[config.mk]
export PLATFORM = asap7
export DESIGN_NAME = div_sequencer
export DESIGN_NICKNAME = d
export VERILOG_FILES = /design/src/rtl/div_sequencer.sv
export SDC_FILE = /design/constraint.sdc
export NUM_CORES = 1
export LEC_CHECK = 0
export BUFFER_PORTS_ARGS = -buffer_cell BUFx2_ASAP7_75t_R
export CELL_PAD_IN_SITES_DETAIL_PLACEMENT = 0
export CELL_PAD_IN_SITES_GLOBAL_PLACEMENT = 1
export CORE_MARGIN = 1
export CORE_UTILIZATION = 50
export CORNER = TC
export DETAILED_ROUTE_END_ITERATION = 16
export PLACE_DENSITY = 0.82
export REMOVE_ABC_BUFFERS = 1
export SLEW_MARGIN = 40
export SYNTH_ARGS = -nofsm -noshare
export SYNTH_HDL_FRONTEND = slang
export SYNTH_SLANG_ARGS = --single-unit
[constraint.sdc]
# times in ps, capacitances in fF
create_clock -name clk -period 778 [get_ports clk]
set_input_delay 116.7 -clock clk [delete_from_list [all_inputs] [get_ports clk]]
set_output_delay 116.7 -clock clk [all_outputs]
set_load 5 [all_outputs]
[src/rtl/div_sequencer.sv]
// Multi-cycle radix-2 restoring divider for RV DIV/DIVU/REM/REMU with RISC-V special cases.
// WIDTH is 64 when BIT_COUNT_64 is defined; DIV_EARLY_OUT_EN enables single-cycle special-case completion.
module div_sequencer #(
`ifdef BIT_COUNT_64
  parameter int WIDTH = 64
`else
  parameter int WIDTH = 32
`endif
) (
  input  logic             clk,
  input  logic             reset,
  input  logic             start,
  input  logic [1:0]       funct,
  input  logic [WIDTH-1:0] opA,
  input  logic [WIDTH-1:0] opB,
  input  logic             flush,
  output logic             stall,
  output logic             busy,
  output logic             done,
  output logic [WIDTH-1:0] result
);

  localparam int CNT_W = $clog2(WIDTH) + 1;
  localparam logic [WIDTH-1:0] MIN_NEG = {1'b1, {(WIDTH-1){1'b0}}};

  typedef enum logic [2:0] {
    IDLE,
    PREP,
    ITER,
    FIX,
    DONE
  } state_t;

  state_t           state_q, state_d;
  logic [1:0]       funct_q, funct_d;
  logic [WIDTH-1:0] opa_q, opa_d;
  logic [WIDTH-1:0] opb_q, opb_d;
  logic [WIDTH-1:0] quo_q, quo_d;
  logic [WIDTH:0]   rem_q, rem_d;
  logic [WIDTH-1:0] dvs_q, dvs_d;
  logic [CNT_W-1:0] cnt_q, cnt_d;
  logic             negq_q, negq_d;
  logic             negr_q, negr_d;
  logic [WIDTH-1:0] result_q, result_d;

  logic             signed_op;
  logic [WIDTH-1:0] abs_a;
  logic [WIDTH-1:0] abs_b;
  logic [WIDTH+1:0] trial_shift;
  logic [WIDTH+1:0] trial_diff;
  logic [WIDTH-1:0] q_fix;
  logic [WIDTH-1:0] r_fix;
  logic             fix_special;
  logic             early_hit;

  function automatic logic is_ovf(input logic [1:0] fn, input logic [WIDTH-1:0] a,
                                  input logic [WIDTH-1:0] b);
    return (~fn[0]) && (a == MIN_NEG) && (b == '1);
  endfunction

  // Quotient/remainder for divide-by-zero, signed overflow and a zero dividend.
  function automatic logic [WIDTH-1:0] special_result(input logic [1:0] fn,
                                                      input logic [WIDTH-1:0] a,
                                                      input logic [WIDTH-1:0] b);
    logic [WIDTH-1:0] r;
    if (b == '0) begin
      r = fn[1] ? a : '1;
    end else if (is_ovf(fn, a, b)) begin
      r = fn[1] ? '0 : a;
    end else begin
      r = '0;
    end
    return r;
  endfunction

`ifdef DIV_EARLY_OUT_EN
  assign early_hit = (opB == '0) || is_ovf(funct, opA, opB) || (opA == '0);
`else
  assign early_hit = 1'b0;
`endif

  assign signed_op   = ~funct_q[0];
  assign abs_a       = (signed_op && opa_q[WIDTH-1]) ? -opa_q : opa_q;
  assign abs_b       = (signed_op && opb_q[WIDTH-1]) ? -opb_q : opb_q;
  // The shifted remainder never exceeds WIDTH+1 significant bits; the extra MSB is the borrow.
  assign trial_shift = {rem_q, quo_q[WIDTH-1]};
  assign trial_diff  = trial_shift - {2'b00, dvs_q};
  assign q_fix       = negq_q ? -quo_q : quo_q;
  assign r_fix       = negr_q ? -rem_q[WIDTH-1:0] : rem_q[WIDTH-1:0];
  assign fix_special = (opb_q == '0) || is_ovf(funct_q, opa_q, opb_q);

  always_comb begin
    state_d  = state_q;
    funct_d  = funct_q;
    opa_d    = opa_q;
    opb_d    = opb_q;
    quo_d    = quo_q;
    rem_d    = rem_q;
    dvs_d    = dvs_q;
    cnt_d    = cnt_q;
    negq_d   = negq_q;
    negr_d   = negr_q;
    result_d = result_q;

    unique case (state_q)
      IDLE: begin
        if (start && !flush) begin
          funct_d = funct;
          opa_d   = opA;
          opb_d   = opB;
          if (early_hit) begin
            result_d = special_result(funct, opA, opB);
            state_d  = DONE;
          end else begin
            state_d = PREP;
          end
        end
      end
      PREP: begin
        if (flush) begin
          state_d = IDLE;
        end else begin
          quo_d   = abs_a;
          dvs_d   = abs_b;
          rem_d   = '0;
          negq_d  = signed_op & (opa_q[WIDTH-1] ^ opb_q[WIDTH-1]);
          negr_d  = signed_op & opa_q[WIDTH-1];
          cnt_d   = CNT_W'(WIDTH);
          state_d = ITER;
        end
      end
      ITER: begin
        if (flush) begin
          state_d = IDLE;
        end else begin
          if (!trial_diff[WIDTH+1]) begin
            rem_d = trial_diff[WIDTH:0];
            quo_d = {quo_q[WIDTH-2:0], 1'b1};
          end else begin
            rem_d = trial_shift[WIDTH:0];
            quo_d = {quo_q[WIDTH-2:0], 1'b0};
          end
          cnt_d = cnt_q - 1'b1;
          if (cnt_q == CNT_W'(1)) begin
            state_d = FIX;
          end
        end
      end
      FIX: begin
        if (flush) begin
          state_d = IDLE;
        end else begin
          if (fix_special) begin
            result_d = special_result(funct_q, opa_q, opb_q);
          end else begin
            result_d = funct_q[1] ? r_fix : q_fix;
          end
          state_d = DONE;
        end
      end
      DONE: begin
        state_d = IDLE;
      end
      default: begin
        state_d = IDLE;
      end
    endcase
  end

  always_ff @(posedge clk or posedge reset) begin
    if (reset) begin
      state_q  <= IDLE;
      funct_q  <= '0;
      opa_q    <= '0;
      opb_q    <= '0;
      quo_q    <= '0;
      rem_q    <= '0;
      dvs_q    <= '0;
      cnt_q    <= '0;
      negq_q   <= 1'b0;
      negr_q   <= 1'b0;
      result_q <= '0;
    end else begin
      state_q  <= state_d;
      funct_q  <= funct_d;
      opa_q    <= opa_d;
      opb_q    <= opb_d;
      quo_q    <= quo_d;
      rem_q    <= rem_d;
      dvs_q    <= dvs_d;
      cnt_q    <= cnt_d;
      negq_q   <= negq_d;
      negr_q   <= negr_d;
      result_q <= result_d;
    end
  end

  // Low in DONE so the held instruction advances together with the result.
  assign stall  = ((state_q == IDLE) && start && !flush) ||
                  (state_q == PREP) || (state_q == ITER) || (state_q == FIX);
  assign busy   = (state_q != IDLE);
  assign done   = (state_q == DONE);
  assign result = result_q;

endmodule

==> results of run 1 <==
[kinds of logic (layout without fill, tap and decap cells)]
logic type / Yosys count / count (layout)
AOI/OAI and AO/OA: 554 / 554
buffers and inverters: 232 / 264
DFF: 206 / 206
adders and majority gates: 15 / 15
xor gates and xnor gates: 164 / 164
and+or+nand+nor: 521 / 521
other: 1 / 206
[cell usage after synthesis, drive strengths merged (3+ instances only)]
master	count	area share
DFFASRHQN	206	0.34
OA22	3	0.0019
AOI21	52	0.027
XOR2	36	0.025
OA21	116	0.052
AND4	37	0.017
AO31	7	0.0072
AO32	35	0.018
AND2	104	0.040
XNOR2	128	0.090
OR4	10	0.0045
INV	113	0.022
OAI21	40	0.020
AOI211	4	0.0031
NOR2	51	0.020
OA211	55	0.028
AND3	80	0.031
BUF	119	0.040
NAND2	118	0.045
OR3	76	0.029
AO221	21	0.014
MAJ	14	0.0080
AO22	8	0.0046
OAI22	4	0.0026
AO21	204	0.078
OR2	25	0.0098
AND5	16	0.012
[final cells by class]
type,count,area share
clock buffer,18,0.0190
clock inverter,6,0.00211
inverter,113,0.0203
multi-input combinational,1254,0.546
sequential,206,0.313
tap,156,0.0183
tie,206,0.0362
timing repair buffer,127,0.0445
[power by group through the flow]
stage / Sequential, W / Combinational, W / Clock [W]
floorplan: 0.000591 / 0.000774 / 0
global placement: 0.000605 / 0.000885 / 0
detailed placement: 0.000606 / 0.000893 / 0
CTS: 0.000600 / 0.000895 / 0.000251
global route: 0.000611 / 0.000937 / 0.000262
finish: 0.000601 / 0.000900 / 0.000250
[metrics by stage]
| stage | instances | hold WS, ps |
|---|---|---|
| floorplan | 1779 | 56.0 |
| global placement | 2054 | 58.0 |
| detailed placement | 2060 | 58.4 |
| CTS | 2084 | 51.6 |
| global route | 2086 | 48.9 |
| finish | 2086 | 54.5 |
[per-layer routing]
| layer | track usage | part of all wire | wire (um) | vias up |
|---|---|---|---|---|
| M2 | 0.277 | 0.40 | 2060 | 9450 |
| M5 | 0.0143 | 0.018 | 93 | 0 |
| M7 | 0 | 0 | 0 | - |
| M6 | 0 | 0 | 0 | 0 |
| M4 | 0.0218 | 0.089 | 460 | 84 |
| M1 | - | - | - | 6176 |
| M3 | 0.229 | 0.50 | 2580 | 997 |
[worst max-delay path: cells and delay by family (launching register included)]
kind | cells | cell delay (ps)
compound gates | 8 | 253
buf+inv | 2 | 87
flops | 1 | 87
simple gates | 2 | 131
[layout by cell type, fill, tap and decap left out, types with 3 or more instances in the layout]
| master | count |
|---|---|
| AND5x1 | 11 |
| AO31x2 | 7 |
| AND5x2 | 5 |
| BUFx2 | 106 |
| OR3x1 | 76 |
| AO221x2 | 4 |
| INVx2 | 3 |
| AND4x1 | 35 |
| OAI21x1 | 40 |
| DFFASRHQNx1 | 206 |
| OA21x2 | 116 |
| XNOR2x2 | 128 |
| OA211x2 | 55 |
| AND2x2 | 102 |
| AOI211x1 | 4 |
| AO32x1 | 35 |
| BUFx3 | 11 |
| OR2x2 | 23 |
| INVx1 | 108 |
| BUFx16f | 12 |
| OAI22x1 | 4 |
| BUFx6f | 6 |
| AO221x1 | 17 |
| AO21x1 | 204 |
| NOR2x1 | 51 |
| OA22x2 | 3 |
| XOR2x2 | 36 |
| AND3x1 | 78 |
| AO22x1 | 8 |
| MAJx2 | 14 |
| NAND2x1 | 117 |
| TIEHIx1 | 206 |
| INVx3 | 4 |
| BUFx8 | 3 |
| AOI21x1 | 52 |
| OR4x1 | 10 |
[worst paths after layout]
kind	slack, ps	from	endpoint	depth (start not counted)
max in group asynchronous	508	reset	cnt_q[5]	5
worst max register to register	183	rem_q[3]	rem_q[22]	12
min in group asynchronous	61	reset	opb_q[4]	2
worst min register to register	58	result[16]	result[16]	1
worst min-delay path	55	opA[2]	opa_q[2]	2
worst max-delay path	183	rem_q[3]	rem_q[22]	12
[sequential cells by signal (all words and copies together), names as in the netlist]
name	count
negr_q	1
rem_q	33
negq_q	1
state_q	3
opb_q	32
cnt_q	6
quo_q	32
funct_q	2
result	32
opa_q	32
dvs_q	32
==> key figures, run 1 <==
Clock tree
  • Setup Fix Bufs, Post-CTS: 0
  • PostCTS Resize Cnt: 0
  • Clock transition at the registers of the reported paths: between 15 and 20 ps
  • H-tree level count: 1
  • CTS tree: built
  • Clock root cell: BUFx8
  • CTS Buffer Depth: 3
  • CTS sink cnt: roughly 210
  • Later-pin clock latency in the skew report: ~84 ps
  • Clock buffer count from CTS: 14
  • Hold buffer count at cts: 0

STA
  • Setup WS post-layout: 183 ps
  • Fmax: around 1.7 GHz
  • Relative slew slack: 0.457
  • Worst-margin pin slew: 174 ps
  • Setup Skew: 7.60 ps
  • Fin Setup TNS: 0 ps
  • Final period utilization: 0.764
  • Final Max Slew Viols: 0
  • # setup viols final: 0
  • RSZ-0062 raised after global routing: false
  • Final hold vios: 0
  • Tmin final: 595 ps

GRT
  • GR Util All Layers: 0.111
  • Gr ovfl total: 0
  • Vias in the first global route: 14700
  • Pin count of the biggest net entering global routing: 141
  • Global-route wire length before repair: between 8 and 9 mm

Pwr
  • Comb pwr share: 0.514
  • PD cells: 7030 nW/um^2
  • Total chip power: 0.00175 W
  • Int Pwr: roughly 0.0011 W
  • Clock Power Share: 0.143
  • Sw Pwr: between 0.0006 and 0.0007 W
  • Static leakage: 191 nW
  • Sw Share: 0.398
  • Sequential share of power: 0.343
  • VDD IR max: 0.00366 V

Critical path
  • Worst stage delay on the critical path: about 110 ps
  • Critical path class: reg -> reg
  • Startpoint Class: flip-flop
  • Worst-path fanout max: 21
  • CP Cell Sequence: INVx1 > OA211x2 > AOI211x1 > NOR2x1 > OA21x2 > OA21x2 > OAI21x1 > AO21x1 > AND3x1 > BUFx6f > OA211x2 > AO221x1
  • Worst Path Arrival: 655 ps
  • Worst Setup End Kind: flip-flop
  • CP max stage cell: AND3x1
  • Required @ worst endpoint: 839 ps

Layout
  • Ratio of cells with drive above 1 in the final layout: 0.343
  • Diode count: 0
  • FF/Latch Area: 78.1 um^2
  • Final instance area: between 200 and 250 um^2
  • Fin nets: 1993
  • FILL cells: 2401
  • Area grow syn2layout: 9.09%
  • Multi-input logic area: 136 um^2
  • Final Core Density: 0.555

Floorplan
  • Core area: 449 um^2
  • Die area: 546 um^2
  • Die W: 23.4 um
  • Initial Util: 0.508
  • Num ports: 105
  • Num rows: 78
  • Die height: 23.4 um

Synthesis
  • Mapped Area: 228 um^2
  • Synthesized-area fraction occupied by and/or/nand/nor cells: 0.212
  • Synth Flop Type: DFFASRHQNx1
  • Synth Register Bits: 206
  • Largest family of logic cells by synthesized area: compound AO/OA/AOI/OAI gates
  • Synth warn: 1
  • Cells after Synth: 1693
  • Syn_area_per_cell: 0.135 um^2
  • FFs w/ async S/R, synth: 1.00
  • Post-synthesis adder-cell area fraction: 0.00894
  • Netlist cell types: 49
  • Post-synthesis xor/xnor area fraction: 0.115
  • Sequential fraction of the synthesis area: 0.342
  • Complex-gate fraction of the synthesized area: 0.260

Place
  • I/O Buffers: between 100 and 150
  • HPWL Detailed: 3.78 mm
  • RePlAce Congestion: 0.595
  • Pre-CTS WS: 193 ps
  • Dpl cell area: around 240 um^2

Detailed routing
  • Antenna viol nets, final: 0
  • Routed WL: just over 5 mm
  • WL/cell: 2.49 um
  • Total number of vias: 16700
  • DRT Pass-1 Iters: 4
  • Post-route DRC: 0
  • Number of DRC markers in iteration 0: 410
  • Post-DR vias/cell: 8.01

Run
  • Max Cap Violations: 0

Run status
  • Outcome: finished, final reports clean

Hold path
  • Hold/Removal Path Class: in -> reg
No activity file was read; power rests on OpenSTA's default activity.
==> run 2: changes to the inputs <==
- ABC_AREA: default -> 1
- CORE_UTILIZATION: 50 -> 45
- PLACE_DENSITY: 0.82 -> 0.78
- clock period: 778 -> 490 ps (I/O delays scaled with it)
==> run 2 against run 1 <==
Compared with the run above:
- utilization is 5.4 points lower
- count of clock-buffer cells in the layout is 4 higher
- critical path depth is 2 higher
- combinational power grew to 3.4 times the previous value
- cell count is 20% higher
- via count is 12% higher
- clock power is 74% higher
- hold slack worse by 51 ps
==> key figures, run 2 <==
Run
  • Max Cap Violations: 0 (unchanged)

Critical path
  • CP max stage cell: DFFASRHQNx1 (was AND3x1)
  • CP Cell Sequence: INVx1 > NOR2x1 > FAx1 > INVx1 > NOR2x1 > OAI21x1 > OAI21x1 > AOI21x1 > OAI21x1 > NOR2x1 > XOR2x2 > BUFx6f > NOR2x1 > OAI21x1 (was INVx1 > OA211x2 > AOI211x1 > NOR2x1 > OA21x2 > OA21x2 > OAI21x1 > AO21x1 > AND3x1 > BUFx6f > OA211x2 > AO221x1)
  • Worst-path fanout max: 13 (was 21)
  • Critical path buffer and inverter count: 3 (was 2)
  • Worst stage delay on the critical path: 61 ps (was 107 ps)
  • Required @ worst endpoint: 551 ps (was 839 ps)
  • Startpoint Class: flip-flop (unchanged)
  • Worst Path Arrival: 518 ps (was 655 ps)
  • Critical path class: reg -> reg (unchanged)
  • Worst Setup End Kind: flip-flop (unchanged)
  • CP top delay family: compound AO/OA/AOI/OAI gates (unchanged)

STA
  • Final hold vios: 0 (unchanged)
  • Final period utilization: 0.933 (was 0.764)
  • Fin Setup TNS: 0 ps (unchanged)
  • Tmin final: 457 ps (was 595 ps)
  • Setup Skew: 10.0 ps (was 7.60 ps)
  • RSZ-0062 raised after global routing: false (unchanged)
  • Final Max Slew Viols: 0 (unchanged)
  • Fmax: 2.19 GHz (was 1.68 GHz)
  • Worst-margin pin slew: 180 ps (was 174 ps)
  • Relative slew slack: 0.438 (was 0.457)
  • # setup viols final: 0 (unchanged)

Place
  • Placed insts: 2482 (was 2060)
  • I/O Buffers: 104 (unchanged)
  • RePlAce Congestion: 0.593 (was 0.595)
  • HPWL Detailed: 4.64 mm (was 3.78 mm)

Synthesis
  • Largest family of logic cells by synthesized area: compound AO/OA/AOI/OAI gates (unchanged)
  • Synth Flop Type: DFFASRHQNx1 (unchanged)
  • Synth top area cells: DFFASRHQNx1 31%, OAI21x1 9.8%, NOR2x1 8.8% (was DFFASRHQNx1 34%, XNOR2x2 9.0%, AO21x1 7.8%)
  • Synth Register Bits: 206 (unchanged)
  • Complex-gate fraction of the synthesized area: 0.280 (was 0.260)
  • Post-synthesis xor/xnor area fraction: 0.0693 (was 0.115)
  • Count leader, synth: NOR2x1 (was DFFASRHQNx1)
  • Sequential fraction of the synthesis area: 0.308 (was 0.342)
  • Synthesized-area fraction occupied by and/or/nand/nor cells: 0.267 (was 0.212)
  • Syn_area_per_cell: 0.124 um^2 (was 0.135 um^2)
  • Cells after Synth: 2048 (was 1693)
  • Post-synthesis adder-cell area fraction: 0.00132 (was 0.00894)
  • Leading area contributor after synthesis: DFFASRHQNx1 (unchanged)
  • Mapped Area: 253 um^2 (was 228 um^2)
  • Commonest cells in the synthesized netlist: 255 x NOR2x1, 238 x INVx1, 214 x AO21x1 (was 206 x DFFASRHQNx1, 204 x AO21x1, 128 x XNOR2x2)
  • Netlist cell types: 40 (was 49)
  • Yosys top cell area share: 0.308 (was 0.342)
  • FFs w/ async S/R, synth: 1.00 (unchanged)
  • Synth warn: 1 (unchanged)

Floorplan
  • Num ports: 105 (unchanged)
  • Core area: 556 um^2 (was 449 um^2)
  • Die area: 662 um^2 (was 546 um^2)
  • Initial Util: 0.456 (was 0.508)
  • Die height: 25.7 um (was 23.4 um)
  • Num rows: 87 (was 78)
  • Die W: 25.7 um (was 23.4 um)

Layout
  • Diode count: 0 (unchanged)
  • Commonest non-fill, non-tap cells in the layout: 255 x NOR2x1, 234 x INVx1, 214 x AO21x1 (was 206 x DFFASRHQNx1, 206 x TIEHIx1, 204 x AO21x1)
  • Reg with most FFs: rem_q (unchanged)
  • Fin nets: 2397 (was 1993)
  • Area grow syn2layout: 9.77% (was 9.09%)
  • Post-Layout Cell Count: 2508 (was 2086)
  • Ratio of cells with drive above 1 in the final layout: 0.204 (was 0.343)
  • Most common cell after layout, fill and taps aside: NOR2x1
  • Max reg flops: 33 (unchanged)

Detailed routing
  • Routed WL: 5.95 mm (was 5.19 mm)
  • Antenna viol nets, final: 0 (unchanged)
  • DRT Pass-1 Iters: 4 (unchanged)
  • M4 WL: 552 um (was 460 um)
  • Total number of vias: 18700 (was 16700)
  • WL/cell: 2.37 um (was 2.49 um)
  • Post-DR vias/cell: 7.45 (was 8.01)
  • M2 Wirelength: 2.28 mm (was 2.06 mm)
  • Post-route DRC: 0 (unchanged)
  • M3 WL post-DR: 3.00 mm (was 2.58 mm)
  • Number of DRC markers in iteration 0: 386 (was 410)

Clock tree
  • CTS Buffer Depth: 3 (unchanged)
  • Clock buffer count from CTS: 15 (was 14)
  • Later-pin clock latency in the skew report: 88 ps (was 84 ps)
  • CTS tree: built (unchanged)
  • Setup Fix Bufs, Post-CTS: 0 (unchanged)
  • CTS sink cnt: 206 (unchanged)
  • Clock transition at the registers of the reported paths: 17 ps (was 18 ps)
  • Clock root cell: BUFx8 (unchanged)
  • H-tree level count: 1 (unchanged)

GRT
  • Global-route wire length before repair: 9.12 mm (was 8.02 mm)
  • Gr ovfl total: 0 (unchanged)
  • Vias in the first global route: 16900 (was 14700)
  • Pin count of the biggest net entering global routing: 72 (was 141)
  • GR Util All Layers: 0.106 (was 0.111)

Run status
  • Outcome: finished, final reports clean (unchanged)

Pwr
  • Clock Power Share: 0.095 (was 0.143)
  • PD cells: 16400 nW/um^2 (was 7030 nW/um^2)
  • Int Pwr: 0.00231 W (was 0.00105 W)
  • VDD IR max: 0.00401 V (was 0.00366 V)
  • Sequential share of power: 0.240 (was 0.343)
  • Sw Pwr: 0.00224 W (was 0.000697 W)
  • Comb pwr share: 0.665 (was 0.514)
  • Static leakage: 197 nW (was 191 nW)
  • Sw Share: 0.492 (was 0.398)

Hold path
  • Hold/Removal Path Class: in -> async (was in -> reg)
## run 2: cells by family after synthesis
group | after synthesis
fa+ha+maj | 2
other cells | 1
buf+inv | 344
flops | 206
simple gates | 725
xor+xnor | 109
compound gates | 661
## run 2: worst paths after layout
kind	from	endpoint	slack (ps)	cells after the start
max	quo_q[31]	rem_q[26]	33	14
min	reset	state_q[2]	3	2
max reg2reg	quo_q[31]	rem_q[26]	33	14
min reg2reg	quo_q[16]	quo_q[16]	62	1
max in group asynchronous	reset	quo_q[29]	332	3
min in group clk	opA[0]	opa_q[0]	5	2
## run 2: power groups by stage
stage / Combinational [W] / Sequential [W] / Clock (W)
floorplan: 0.00263 / 0.00108 / 0
global placement: 0.00299 / 0.00110 / 0
detailed placement: 0.00302 / 0.00110 / 0
CTS: 0.00302 / 0.00109 / 0.000438
global route: 0.00316 / 0.00111 / 0.000454
finish: 0.00303 / 0.00109 / 0.000434
## run 2: layout make-up
type,instances,area [um^2]
repair buffers,149,12.3
well taps,174,5.07
flip-flops and latches,206,78.1
clock buffers,22,5.48
tie cells,206,9.01
multi-input cells,1497,156
clock inverters,3,0.423
inverters,251,11.3
fillers,3025,277
## run 2: metal layers
metal  up-vias  part of all wire  global-route usage
M1        7057                 -                   -
M2       10600              0.38               0.256
M3         943              0.50               0.223
M4         107             0.093              0.0218
M5           0             0.019              0.0161
M6           0                 0                   0
M7           -                 0                   0
## run 2: through the flow
step | power (W) | util | hold WS, ps | instance area (um^2) | setup slack (ps)
global route | 0.00473 | 0.501 | 1.41 | 278 | 12.1
detailed placement | 0.00412 | 0.490 | 61.5 | 272 | 44.3
global placement | 0.00409 | 0.490 | 61.5 | 272 | 51.4
floorplan | 0.00370 | - | 58.3 | 255 | -562
CTS | 0.00456 | 0.501 | 1.29 | 278 | 37.2
finish | 0.00455 | 0.501 | 3.49 | 278 | 33.0
## run 2: worst register-to-register path, stage by stage (launching register included)
cell,delay (ps)
DFFASRHQNx1,61
INVx1,19
NOR2x1,21
FAx1,40
INVx1,25
NOR2x1,17
OAI21x1,18
OAI21x1,29
AOI21x1,25
OAI21x1,26
NOR2x1,15
XOR2x2,60
BUFx6f,36
NOR2x1,26
OAI21x1,16
## run 2: timing repair
item,CTS,global route
hold buffers,1,0
hold endpoints to repair,1,0
gates resized for setup,0,0
==> run 3: changes to the inputs <==
- CORE_UTILIZATION: 45 -> 46
- CTS_BUF_LIST: default -> BUFx8_ASAP7_75t_R
- PLACE_DENSITY: 0.78 -> 0.8
==> run 3 against run 2 <==
Compared with the run above:
- hold slack better by 3.6 ps
- first-iteration DRC count down 11%
- flip-flop and latch count unchanged
- sequential share of layout area down 0.11 points
- non-clock buffer count down 4
- critical path depth unchanged
- combinational power about the same
- utilization up 1.3 points
- via count up 0.67%
- maximum frequency up 1.8%
- die area down 2.0%
- cell area up 0.40%
==> key figures, run 3 (synthesized netlist as in run 2, its figures left out) <==
Critical path
  • Critical path class: reg -> reg (unchanged)
  • Worst Path Arrival: 513 ps (was 518 ps)
  • CP max stage cell: DFFASRHQNx1 (unchanged)
  • Required @ worst endpoint: 554 ps (was 551 ps)
  • Reg-to-reg slack, setup: 41 ps (was 33 ps)
  • Startpoint Class: flip-flop (unchanged)
  • Worst-path fanout max: 18 (was 13)
  • CP Cell Sequence: INVx1 > NOR2x1 > FAx1 > INVx1 > NOR2x1 > OAI21x1 > OAI21x1 > AOI21x1 > OAI21x1 > NOR2x1 > XOR2x2 > BUFx3 > NOR2x1 > OAI21x1 (was INVx1 > NOR2x1 > FAx1 > INVx1 > NOR2x1 > OAI21x1 > OAI21x1 > AOI21x1 > OAI21x1 > NOR2x1 > XOR2x2 > BUFx6f > NOR2x1 > OAI21x1)
  • Worst Setup End Kind: flip-flop (unchanged)
  • Worst stage delay on the critical path: 62 ps (was 61 ps)

Layout
  • Reg with most FFs: rem_q (unchanged)
  • Final instance area: 279 um^2 (was 278 um^2)
  • Area grow syn2layout: 10.2% (was 9.77%)
  • Diode count: 0 (unchanged)
  • Ratio of cells with drive above 1 in the final layout: 0.206 (was 0.204)
  • Final Core Density: 0.513 (was 0.501)
  • Commonest non-fill, non-tap cells in the layout: 255 x NOR2x1, 241 x INVx1, 214 x AO21x1 (was 255 x NOR2x1, 234 x INVx1, 214 x AO21x1)
  • Max reg flops: 33 (unchanged)
  • Most common cell after layout, fill and taps aside: NOR2x1 (unchanged)
  • Post-Layout Cell Count: 2522 (was 2508)
  • Fin nets: 2406 (was 2397)

Place
  • Dpl cell area: 272 um^2 (about the same)
  • I/O Buffers: 104 (unchanged)
  • RePlAce Congestion: 0.601 (was 0.593)
  • Pre-CTS WS: 46.8 ps (was 44.3 ps)
  • HPWL Detailed: 4.54 mm (was 4.64 mm)
  • Placed insts: 2473 (was 2482)

STA
  • Worst-margin pin slew: 187 ps (was 180 ps)
  • Final period utilization: 0.916 (was 0.933)
  • Tmin final: 449 ps (was 457 ps)
  • Setup Skew: 6.33 ps (was 10.0 ps)
  • RSZ-0062 raised after global routing: false (unchanged)
  • Fin Setup TNS: 0 ps (unchanged)
  • Relative slew slack: 0.414 (was 0.438)
  • Setup WS post-layout: 41.3 ps (was 33.0 ps)
  • Final hold vios: 0 (unchanged)
  • Fmax: 2.23 GHz (was 2.19 GHz)
  • Final Max Slew Viols: 0 (unchanged)
  • # setup viols final: 0 (unchanged)

Pwr
  • PD cells: 16200 nW/um^2 (was 16400 nW/um^2)
  • Static leakage: 198 nW (was 197 nW)
  • VDD IR max: 0.00385 V (was 0.00401 V)

Clock tree
  • CTS Buffer Depth: 3 (unchanged)
  • Hold buffer count at cts: 0 (was 1)
  • Clock transition at the registers of the reported paths: 15 ps (was 17 ps)
  • PostCTS Resize Cnt: 0 (unchanged)
  • H-tree level count: 1 (unchanged)
  • Clock buffer count from CTS: 28 (was 15)
  • CTS tree: built (unchanged)
  • CTS sink cnt: 206 (unchanged)
  • Later-pin clock latency in the skew report: 87 ps (was 88 ps)
  • Clock root cell: BUFx8 (unchanged)
  • Setup Fix Bufs, Post-CTS: 0 (unchanged)

GRT
  • Vias in the first global route: 17100 (was 16900)
  • GR Util All Layers: 0.110 (was 0.106)
  • Global-route wire length before repair: 9.16 mm (was 9.12 mm)
  • Pin count of the biggest net entering global routing: 90 (was 72)
  • Gr ovfl total: 0 (unchanged)

Detailed routing
  • Routed WL: 5.91 mm (was 5.95 mm)
  • Number of DRC markers in iteration 0: 342 (was 386)
  • WL/cell: 2.34 um (was 2.37 um)
  • Antenna viol nets, final: 0 (unchanged)
  • Post-route DRC: 0 (unchanged)
  • DRT Pass-1 Iters: 4 (unchanged)
  • Total number of vias: 18800 (was 18700)
  • Post-DR vias/cell: 7.46 (was 7.45)

Floorplan
  • Initial Util: 0.466 (was 0.456)
  • Num ports: 105 (unchanged)
  • Core area: 544 um^2 (was 556 um^2)
  • Die height: 25.5 um (was 25.7 um)
  • Die area: 649 um^2 (was 662 um^2)
  • Die W: 25.5 um (was 25.7 um)
  • Num rows: 86 (was 87)

Run status
  • Outcome: finished, final reports clean (unchanged)

Hold path
  • Hold/Removal Path Class: in -> reg (was in -> async)

Run
  • Max Cap Violations: 0 (unchanged)
[run 3: cell types whose count changed in the layout (fill, tap and decap cells not counted), sizes merged]
cell,before,now
INV,254,264
BUF,171,177
[run 3: routing by layer]
metal | vias to the layer above | wire length [um] | track usage
M7 | - | 0 | 0
M6 | 0 | 0 | 0
M5 | 2 | 126 | 0.0169
M4 | 142 | 529 | 0.0209
M3 | 1014 | 2970 | 0.227
M2 | 10600 | 2280 | 0.269
M1 | 7084 | - | -
[run 3: metrics by stage]
stage / hold slack (ps) / total power (W)
global placement: 61.9 / 0.00408
CTS: 0.484 / 0.00453
global route: 0.208 / 0.00472
floorplan: 58.3 / 0.00370
finish: 7.13 / 0.00454
detailed placement: 62.4 / 0.00411
[run 3: final timing paths]
check | startpoint | end | cells past startpoint
min reg2reg | quo_q[1] | quo_q[1] | 1
max in group asynchronous | reset | rem_q[26] | 5
max | quo_q[31] | rem_q[2] | 14
max reg2reg | quo_q[31] | rem_q[2] | 14
min | opA[4] | opa_q[4] | 2
min in group asynchronous | reset | state_q[2] | 3
[run 3: worst max-delay path: cells and delay by family, from the launching register on]
| kind | cells | cell delay [ps] |
|---|---|---|
| AND/OR/NAND/NOR | 4 | 80 |
| AO/OA/AOI/OAI | 5 | 109 |
| buffers and inverters | 3 | 91 |
| XOR/XNOR | 1 | 37 |
| flip-flops | 1 | 62 |
| adder cells (fa/ha/maj) | 1 | 37 |
[run 3: final cells by class]
type                            count  area (um^2)
Inverter                          251         11.3
Multi-Input combinational cell   1497          156
Tie cell                          206         9.01
Clock buffer                       32         5.60
Tap cell                          172         5.02
Timing Repair Buffer              145         13.1
Clock inverter                     13        0.671
Sequential cell                   206         78.1
Fill cell                        2965          265
[run 3: power by group]
group | total (W) | internal [W] | switching (W)
registers | 0.00109 | 0.000778 | 0.000315
clock network | 0.000417 | 0.000226 | 0.000191
logic | 0.00303 | 0.00131 | 0.00172
total | 0.00454 | 0.00231 | 0.00223
